$ cat src/rtl/onyx_sram_pkg.sv
// Shared opcode and state definitions for the Onyx SRAM command controller.
package onyx_sram_pkg;

  localparam logic [2:0] OP_NOP       = 3'd0;
  localparam logic [2:0] OP_POWER_ON  = 3'd1;
  localparam logic [2:0] OP_POWER_OFF = 3'd2;
  localparam logic [2:0] OP_READ      = 3'd3;
  localparam logic [2:0] OP_WRITE     = 3'd4;

  typedef enum logic [2:0] {
    SOP_NOP       = OP_NOP,
    SOP_POWER_ON  = OP_POWER_ON,
    SOP_POWER_OFF = OP_POWER_OFF,
    SOP_READ      = OP_READ,
    SOP_WRITE     = OP_WRITE
  } sram_op_e;

  typedef enum logic [2:0] {
    ST_OFF      = 3'd0,
    ST_WAKE     = 3'd1,
    ST_ON       = 3'd2,
    ST_RD_ISSUE = 3'd3,
    ST_RD_CAPT  = 3'd4,
    ST_RD_RESP  = 3'd5,
    ST_WR_DATA  = 3'd6
  } sram_state_e;

endpackage

$ cat src/rtl/sram_wake_timer.sv
// Loadable down-counter timing the SRAM power-up interval; done while the count is zero.
module sram_wake_timer #(
  parameter int unsigned WAKE_CYCLES = 4
) (
  input  logic CLK,
  input  logic ASYNCRESET,
  input  logic load,
  input  logic dec,
  output logic done
);

  localparam int unsigned CNT_W = $clog2(WAKE_CYCLES + 1);

  logic [CNT_W-1:0] cnt;

  always_ff @(posedge CLK or posedge ASYNCRESET) begin
    if (ASYNCRESET) begin
      cnt <= '0;
    end else if (load) begin
      cnt <= CNT_W'(WAKE_CYCLES - 1);
    end else if (dec && (cnt != '0)) begin
      cnt <= cnt - 1'b1;
    end
  end

  assign done = (cnt == '0);

endmodule

$ cat src/rtl/sram_cmd_fsm.sv
// Command controller for one single-port SRAM macro: power sequencing, reads, writes.
// Optional SRAM_FSM_ERR_COUNT_EN adds a saturating illegal-command counter output.
module sram_cmd_fsm
  import onyx_sram_pkg::*;
#(
  parameter int unsigned DATA_W      = 16,
  parameter int unsigned ADDR_W      = 9,
  parameter int unsigned CMD_W       = 4,
  parameter int unsigned WAKE_CYCLES = 4,
  parameter int unsigned ERR_CNT_W   = 8
) (
  input  logic              CLK,
  input  logic              ASYNCRESET,
  input  logic              cmd_valid,
  output logic              cmd_ready,
  input  logic [CMD_W-1:0]  cmd_op,
  input  logic [ADDR_W-1:0] cmd_addr,
  input  logic              wdata_valid,
  output logic              wdata_ready,
  input  logic [DATA_W-1:0] wdata,
  output logic              rdata_valid,
  input  logic              rdata_ready,
  output logic [DATA_W-1:0] rdata,
  output logic              mem_pwr,
  output logic              mem_cen,
  output logic              mem_wen,
  output logic [ADDR_W-1:0] mem_addr,
  output logic [DATA_W-1:0] mem_wdata,
  input  logic [DATA_W-1:0] mem_rdata,
  output logic              err_pulse,
`ifdef SRAM_FSM_ERR_COUNT_EN
  output logic [ERR_CNT_W-1:0] err_count,
`endif
  output logic [2:0]        cur_state
);

  if (WAKE_CYCLES < 1 || CMD_W < 3 || ERR_CNT_W < 1) begin : g_bad_cfg
    $error("sram_cmd_fsm: invalid parameter set");
  end

  sram_state_e state_q, state_d;
  logic              pwr_d, cen_d, wen_d, rvalid_d, err_d;
  logic [ADDR_W-1:0] addr_d;
  logic [DATA_W-1:0] wdata_d, rdata_d;
  logic              op_legal, wake_load, wake_dec, wake_done;
  sram_op_e          op;

  assign op_legal    = (cmd_op <= CMD_W'(OP_WRITE));
  assign op          = sram_op_e'(cmd_op[2:0]);
  assign cmd_ready   = (state_q == ST_OFF) || (state_q == ST_ON);
  assign wdata_ready = (state_q == ST_WR_DATA);
  assign cur_state   = state_q;
  assign wake_load   = (state_q == ST_OFF) && (state_d == ST_WAKE);
  assign wake_dec    = (state_q == ST_WAKE);

  sram_wake_timer #(.WAKE_CYCLES(WAKE_CYCLES)) u_wake_timer (
    .CLK        (CLK),
    .ASYNCRESET (ASYNCRESET),
    .load       (wake_load),
    .dec        (wake_dec),
    .done       (wake_done)
  );

  always_comb begin
    state_d  = state_q;
    pwr_d    = mem_pwr;
    cen_d    = 1'b0;
    wen_d    = 1'b0;
    addr_d   = mem_addr;
    wdata_d  = mem_wdata;
    rdata_d  = rdata;
    rvalid_d = rdata_valid;
    err_d    = 1'b0;
    unique case (state_q)
      ST_OFF: begin
        if (cmd_valid) begin
          if (op_legal && op == SOP_POWER_ON) begin
            state_d = ST_WAKE;
            pwr_d   = 1'b1;
          end else if (!(op_legal && op == SOP_NOP)) begin
            err_d = 1'b1;
          end
        end
      end
      ST_WAKE: if (wake_done) state_d = ST_ON;
      ST_ON: begin
        if (cmd_valid) begin
          if (!op_legal) begin
            err_d = 1'b1;
          end else begin
            unique case (op)
              SOP_POWER_OFF: begin
                state_d = ST_OFF;
                pwr_d   = 1'b0;
              end
              // A read accepted during a write strobe defers its own strobe by one cycle
              SOP_READ: begin
                state_d = ST_RD_ISSUE;
                cen_d   = !mem_cen;
                addr_d  = cmd_addr;
              end
              SOP_WRITE: begin
                state_d = ST_WR_DATA;
                addr_d  = cmd_addr;
              end
              default: ;
            endcase
          end
        end
      end
      ST_RD_ISSUE: begin
        if (mem_cen) state_d = ST_RD_CAPT;
        else         cen_d   = 1'b1;
      end
      ST_RD_CAPT: begin
        rdata_d  = mem_rdata;
        rvalid_d = 1'b1;
        state_d  = ST_RD_RESP;
      end
      ST_RD_RESP: begin
        if (rdata_ready) begin
          rvalid_d = 1'b0;
          state_d  = ST_ON;
        end
      end
      ST_WR_DATA: begin
        if (wdata_valid) begin
          cen_d   = 1'b1;
          wen_d   = 1'b1;
          wdata_d = wdata;
          state_d = ST_ON;
        end
      end
      default: state_d = ST_OFF;
    endcase
  end

  always_ff @(posedge CLK or posedge ASYNCRESET) begin
    if (ASYNCRESET) begin
      state_q     <= ST_OFF;
      mem_pwr     <= 1'b0;
      mem_cen     <= 1'b0;
      mem_wen     <= 1'b0;
      mem_addr    <= '0;
      mem_wdata   <= '0;
      rdata       <= '0;
      rdata_valid <= 1'b0;
      err_pulse   <= 1'b0;
    end else begin
      state_q     <= state_d;
      mem_pwr     <= pwr_d;
      mem_cen     <= cen_d;
      mem_wen     <= wen_d;
      mem_addr    <= addr_d;
      mem_wdata   <= wdata_d;
      rdata       <= rdata_d;
      rdata_valid <= rvalid_d;
      err_pulse   <= err_d;
    end
  end

`ifdef SRAM_FSM_ERR_COUNT_EN
  always_ff @(posedge CLK or posedge ASYNCRESET) begin
    if (ASYNCRESET) begin
      err_count <= '0;
    end else if (err_d && (err_count != '1)) begin
      err_count <= err_count + 1'b1;
    end
  end
`endif

endmodule

$ cat config.mk
export PLATFORM = ihp-sg13g2
export DESIGN_NAME = sram_cmd_fsm
export DESIGN_NICKNAME = d
export VERILOG_FILES = /design/src/rtl/onyx_sram_pkg.sv /design/src/rtl/sram_wake_timer.sv /design/src/rtl/sram_cmd_fsm.sv
export SDC_FILE = /design/constraint.sdc
export NUM_CORES = 1
export LEC_CHECK = 0
export BUFFER_PORTS_ARGS = -buffer_cell sg13g2_buf_2
export CAP_MARGIN = 0
export CORE_UTILIZATION = 44
export CTS_CLUSTER_SIZE = 7
export DETAILED_ROUTE_END_ITERATION = 7
export PLACE_DENSITY_LB_ADDON = 0.3
export SETUP_SLACK_MARGIN = 0.1
export SLEW_MARGIN = 0
export SYNTH_ARGS = -nofsm -noshare
export SYNTH_HDL_FRONTEND = slang
export SYNTH_SLANG_ARGS = --single-unit
$ cat constraint.sdc
create_clock -name CLK -period 1.6 [get_ports CLK]
set_input_delay 0.4 -clock CLK [delete_from_list [all_inputs] [get_ports CLK]]
set_output_delay 0.4 -clock CLK [all_outputs]
set_load 0.02 [all_outputs]
# Yosys cells after proc, flatten, opt, wreduce, memory -nomap -nowiden
# Cells that the tools add are included.
[word_totals] reg_bits=52 input_bits=50 output_inout_bits=51
[op_classes] n_addsub=1 n_lt_le_gt_ge=1 eq_ne=17 mux=33 n_reduce_logical=18
[ops] operator="$mux 3" count=10
[ops] operator="$pmux 3 s7" count=1
[ops] operator="$mux 1" count=17
[ops] operator="$eq 3x2->1 const B" count=4
[ops] operator="$eq 3x3->1 const B" count=4
[ops] operator="$eq 3x1->1 const B" count=3
[ops] operator="$logic_not 3->1" count=3
[ops] operator="$pmux 3 s3" count=1
[ops] operator="$ne 2x2->1 const B" count=4
[ops] operator="$pmux 1 s2" count=3
[ops] operator="$reduce_and 6->1" count=1
[ops] operator="$reduce_bool 2->1" count=3
[ops] operator="$le 4x3->1 const B" count=1
[ops] operator="$logic_and 1x1->1" count=4
[ops] operator="$ne 2x1->1 const B" count=2
[ops] operator="$reduce_and 2->1" count=2
[ops] operator="$reduce_and 4->1" count=1
[ops] operator="$pmux 1 s3" count=1
[ops] operator="$reduce_bool 3->1" count=1
[ops] operator="$sub 3x1->3 const B" count=1
[ops] operator="$reduce_or 2->1" count=1
[ops] operator="$logic_not 1->1" count=1
[ops] operator="$logic_or 1x1->1" count=1

# Depth between registers and ports, before layout
[logic_depth] depth_word=8 mapped_depth=6 depth_no_buf=4

# Cells and area by module
# From an unflattened synthesis, not the netlist that was laid out.
[unflattened] hier_cells=166 hier_area_um2=4026.0
[modules_own_cells] mod="sram_cmd_fsm" instances=1 cells_per_inst=150 area_each_um2=3763.0
[modules_own_cells] mod="sram_wake_timer" instances=1 cells_per_inst=16 area_each_um2=263.1

# Worst setup path before layout
# OpenSTA, ideal clock, no wires.
[synth_path] path_type="input-to-reg" startpoint="in cmd_op[1]" endpoint="reg mem_addr[0]" t_arrival_ns=0.894 required_ns=1.478 slack_ns=0.584 cell_stages=5 n_path_buf=1 path_cell_list="nor2_1 -> and2_1 -> o21ai_1 -> buf_4 -> mux2_1"
[synth_between] elab_chain_len=3 word_cells_on_any_way=5 cone_classes="1 x order compare; 2 x eq/ne; 2 x reduce/logical"
[synth_rtl] item="from (decl)" line="sram_cmd_fsm.sv:16" source="input logic [CMD_W-1:0] cmd_op,"
[synth_rtl] item="parallel branches: the longest is 2 deep, another holds $le 4x3->1"
[synth_rtl] item="$reduce_and 4->1 (no source line) *"
[synth_rtl] item="to (signal assigned)" line="sram_cmd_fsm.sv:154" source="mem_addr <= addr_d;"
[synth_rtl] item="to (decl)" line="sram_cmd_fsm.sv:27" source="output logic [ADDR_W-1:0] mem_addr,"
# Every way passes the cells marked *.
# A chain may end at the register's enable or synchronous reset.

# Final worst setup path
[layout_path] startpoint="reg state_q[2], in the netlist cur_state[2]" endpoint="reg rdata[14]"
[layout_between] elab_chain_len=1
[layout_rtl] item="from (decl)" line="sram_cmd_fsm.sv:41" source="sram_state_e state_q, state_d;"
[layout_rtl] item="from (signal assigned)" line="sram_cmd_fsm.sv:150" source="state_q <= state_d;"
[layout_rtl] item="$eq 3x3->1" line="sram_cmd_fsm.sv:74" source="unique case (state_q)"
[layout_rtl] item="to (signal assigned)" line="sram_cmd_fsm.sv:156" source="rdata <= rdata_d;"
[layout_rtl] item="to (decl)" line="sram_cmd_fsm.sv:23" source="output logic [DATA_W-1:0] rdata,"
# Every way passes these cells.

==> flow_summary.toml <==
[status]
outcome = "finished clean"

[job]
maxCapViolCount = 0

[synthesis]
yosys_warnings = 1
yosys-top-cells-area = "dfrbpq_1 (63%), mux2_1 (19%), o21ai_1 (2.9%)"
synth_comb_area_leader = "multiplexers"
synth_cells = 166
synth_simple_gate_area_share_pct = 9.44
synth_xor_area_share_pct = 0
synthMuxAreaShare_pct = 18.5
synth_top_area_share_pct = 63.4
ys_seq_area_share_pct = 63.4
synth_fp_nets = 216
syn_avg_cell_area_um2 = 24.2
synth_largest_area_cell = "dfrbpq_1"
synth-compound-area-share_pct = 4.97
ys_types = 26
syn_area_um2 = 4020
ys_ff_latch = 52

[clock_network]
insertion_delay_ns = 0.23
cts-buffers-inserted = 9
clk_pin_slew_ns = 0.05
cts_setup_buffers = 0
cts.repair.resized = 0
clockBufferDepth = 2
cts_tree = "built"
cts-root-buf = "buf_4"
ctsHoldBuffers = 0
cts.htree.levels = 3
cts.sinks = 52

[global_routing]
grt_usage_pct = 6.54
antenna_found_initial = 0
grt.overflow.total = 0
grt_pass1_vias = 1831
grt_pass1_wl_um = 12400
grt_max_degree = 9

[timing]
min_period_ns = 1.26
drv_fanout = 0
setup_viol = 0
fmax_ghz = 0.792
rsz0062_at_grt = "false"
hold_viol = 0
slew_viol_final = 0
skew_ns = 0.00251
period_share_pct = 78.9
timing.slew.headroom_pct = 91.0
setup-tns-final_ns = 0
worst_pin_slew_ns = 0.226
fin_ws_ns = 0.338

[worst_setup_path]
critPathKind = "flop to flop"
cp.required_ns = 1.71
arrival_ns = 1.38
worstSetupStartpoint = "cur_state[2]$_DFF_PP0_"
critPathLaunchType = "flop"
reg2reg_slack_ns = 0.34
r2r_start = "cur_state[2]$_DFF_PP0_"
cp_max_fo = 8
end_kind = "flop"

[cells_and_area]
num_antenna_cells = 0
drive_above_1_share_pct = 40.7
num-nets-final = 338
syn2layout_area_growth_pct = 27.1

[route]
drt-vias-per-instance = 5.60
wl_metal2_um = 4380
metal4_length_um = 42
drtIter0Drc = 65
vias = 1625
drt-pass1-iter-count = 4
wl_metal3_um = 3600
final_antenna_net_count = 0
drc = 0
wl_per_cell_um = 27.7
routed_wl_um = 8030

[floorplan]
die-area_um2 = 17000
pin_count = 101
die_x_um = 131
rows = 24
core_area_um2 = 8620
die_h_um = 131
start_util_pct = 46.6
well_tap_count = 0

[pwr]
clkPwrFrac_pct = 11.9
comb_power_share_pct = 26.6
p_seq_share_pct = 61.5
power_w = 0.00406
p_sw_w = 0.000981
switching_share_pct = 24.2
internal-power_w = 0.00308
leakage_nw = 253
power_density_nw_per_um2 = 794
ir_drop_mv = 6.06

[min_path]
hold_path_class = "flop to flop"
worstHoldStart = "u_wake_timer.cnt[2]$_DFFE_PP0P_"

[placed_design]
dp_slack_ns = 0.301
place_congestion = 0.570
io_buffers = 100
dp_hpwl_um = 6560
[path summary, 6_finish.rpt]
path / to / depth (start not counted)
max in group asynchronous: mem_wdata[14]$_DFFE_PP0P_ / 4
min reg2reg: u_wake_timer.cnt[2]$_DFFE_PP0P_ / 1
min: u_wake_timer.cnt[2]$_DFFE_PP0P_ / 1
min in group asynchronous: mem_wdata[9]$_DFFE_PP0P_ / 2
max reg2reg: rdata[14]$_DFFE_PP0P_ / 5
max: rdata[14]$_DFFE_PP0P_ / 5
[metrics by stage]
stage	utilization, %	hold slack (ns)	area, um^2	instances
5_1_grt	59.2	0.313	5110	290
6_report	59.2	0.295	5110	290
4_1_cts	59.2	0.297	5110	290
3_3_place_gp	57.5	0.281	4960	277
3_5_place_dp	57.5	0.280	4960	277
2_1_floorplan	-	0.263	4020	166
[synth_stat cells, drive strengths merged]
cell,n
nor3,7
and2,3
o21ai,13
nor4,6
nand2b,5
or3,1
and3,1
buf,7
nor2,4
mux2,41
a21oi,5
dfrbpq,52
nor2b,3
inv,7
or2,3
a21o,2
nand2,2
a22oi,1
nand3,3
[flip-flops by register name, indices dropped and copies added (netlist names)]
| signal | flops |
|---|---|
| u_wake_timer.cnt | 3 |
| mem_pwr | 1 |
| mem_addr | 9 |
| err_pulse | 1 |
| mem_cen | 1 |
| mem_wdata | 16 |
| rdata | 16 |
| rdata_valid | 1 |
| mem_wen | 1 |
| cur_state | 3 |
[power groups by stage]
stage,clock network (W),logic [W],registers [W]
after floorplan,0,0.000432,0.00271
final,0.000484,0.00108,0.00249
after global placement,0,0.00108,0.00252
after global routing,0.000546,0.00117,0.00254
after detailed placement,0,0.00109,0.00252
after CTS,0.000497,0.00110,0.00250
[layout make-up]
class,count,area (um^2)
clock buffers,9,131
clock inverters,4,21.8
fillers,443,3510
inverters,7,39.9
multi-input cells,100,1320
flip-flops and latches,52,2550
repair buffers,118,1050
[critical path: stages (launching register included)]
cell and delay (ns):
dfrbpq_1 0.27, buf_1 0.18, nand2b_1 0.11, nor2_2 0.14, buf_1 0.24, mux2_1 0.21
[layer usage]
metal | GRT usage [%] | vias up | part of all wire (%)
Metal1 | - | 871 | -
Metal3 | 10.4 | 10 | 45
Metal5 | 0 | - | 0
Metal2 | 16.6 | 744 | 55
Metal4 | 0 | 0 | 0.52
[layout by cell type, fill, tap and decap left out, types with 4 or more instances in the layout]
master	synthesis	routed
nand2b_1	4	4
dfrbpq_1	52	52
buf_1	1	14
buf_4	1	9
a21oi_1	5	5
o21ai_1	13	13
nor4_1	5	5
inv_1	7	10
nor3_1	6	6
buf_2	2	104
mux2_1	41	41
[logic make-up (layout without fill, tap and decap cells)]
logic type	Yosys count	count (layout)
DFF	52	52
muxes	41	41
and+or+nand+nor	38	38
AOI/OAI and AO/OA	21	21
buffers and inverters	14	138
No activity file was read; power rests on OpenSTA's default activity.
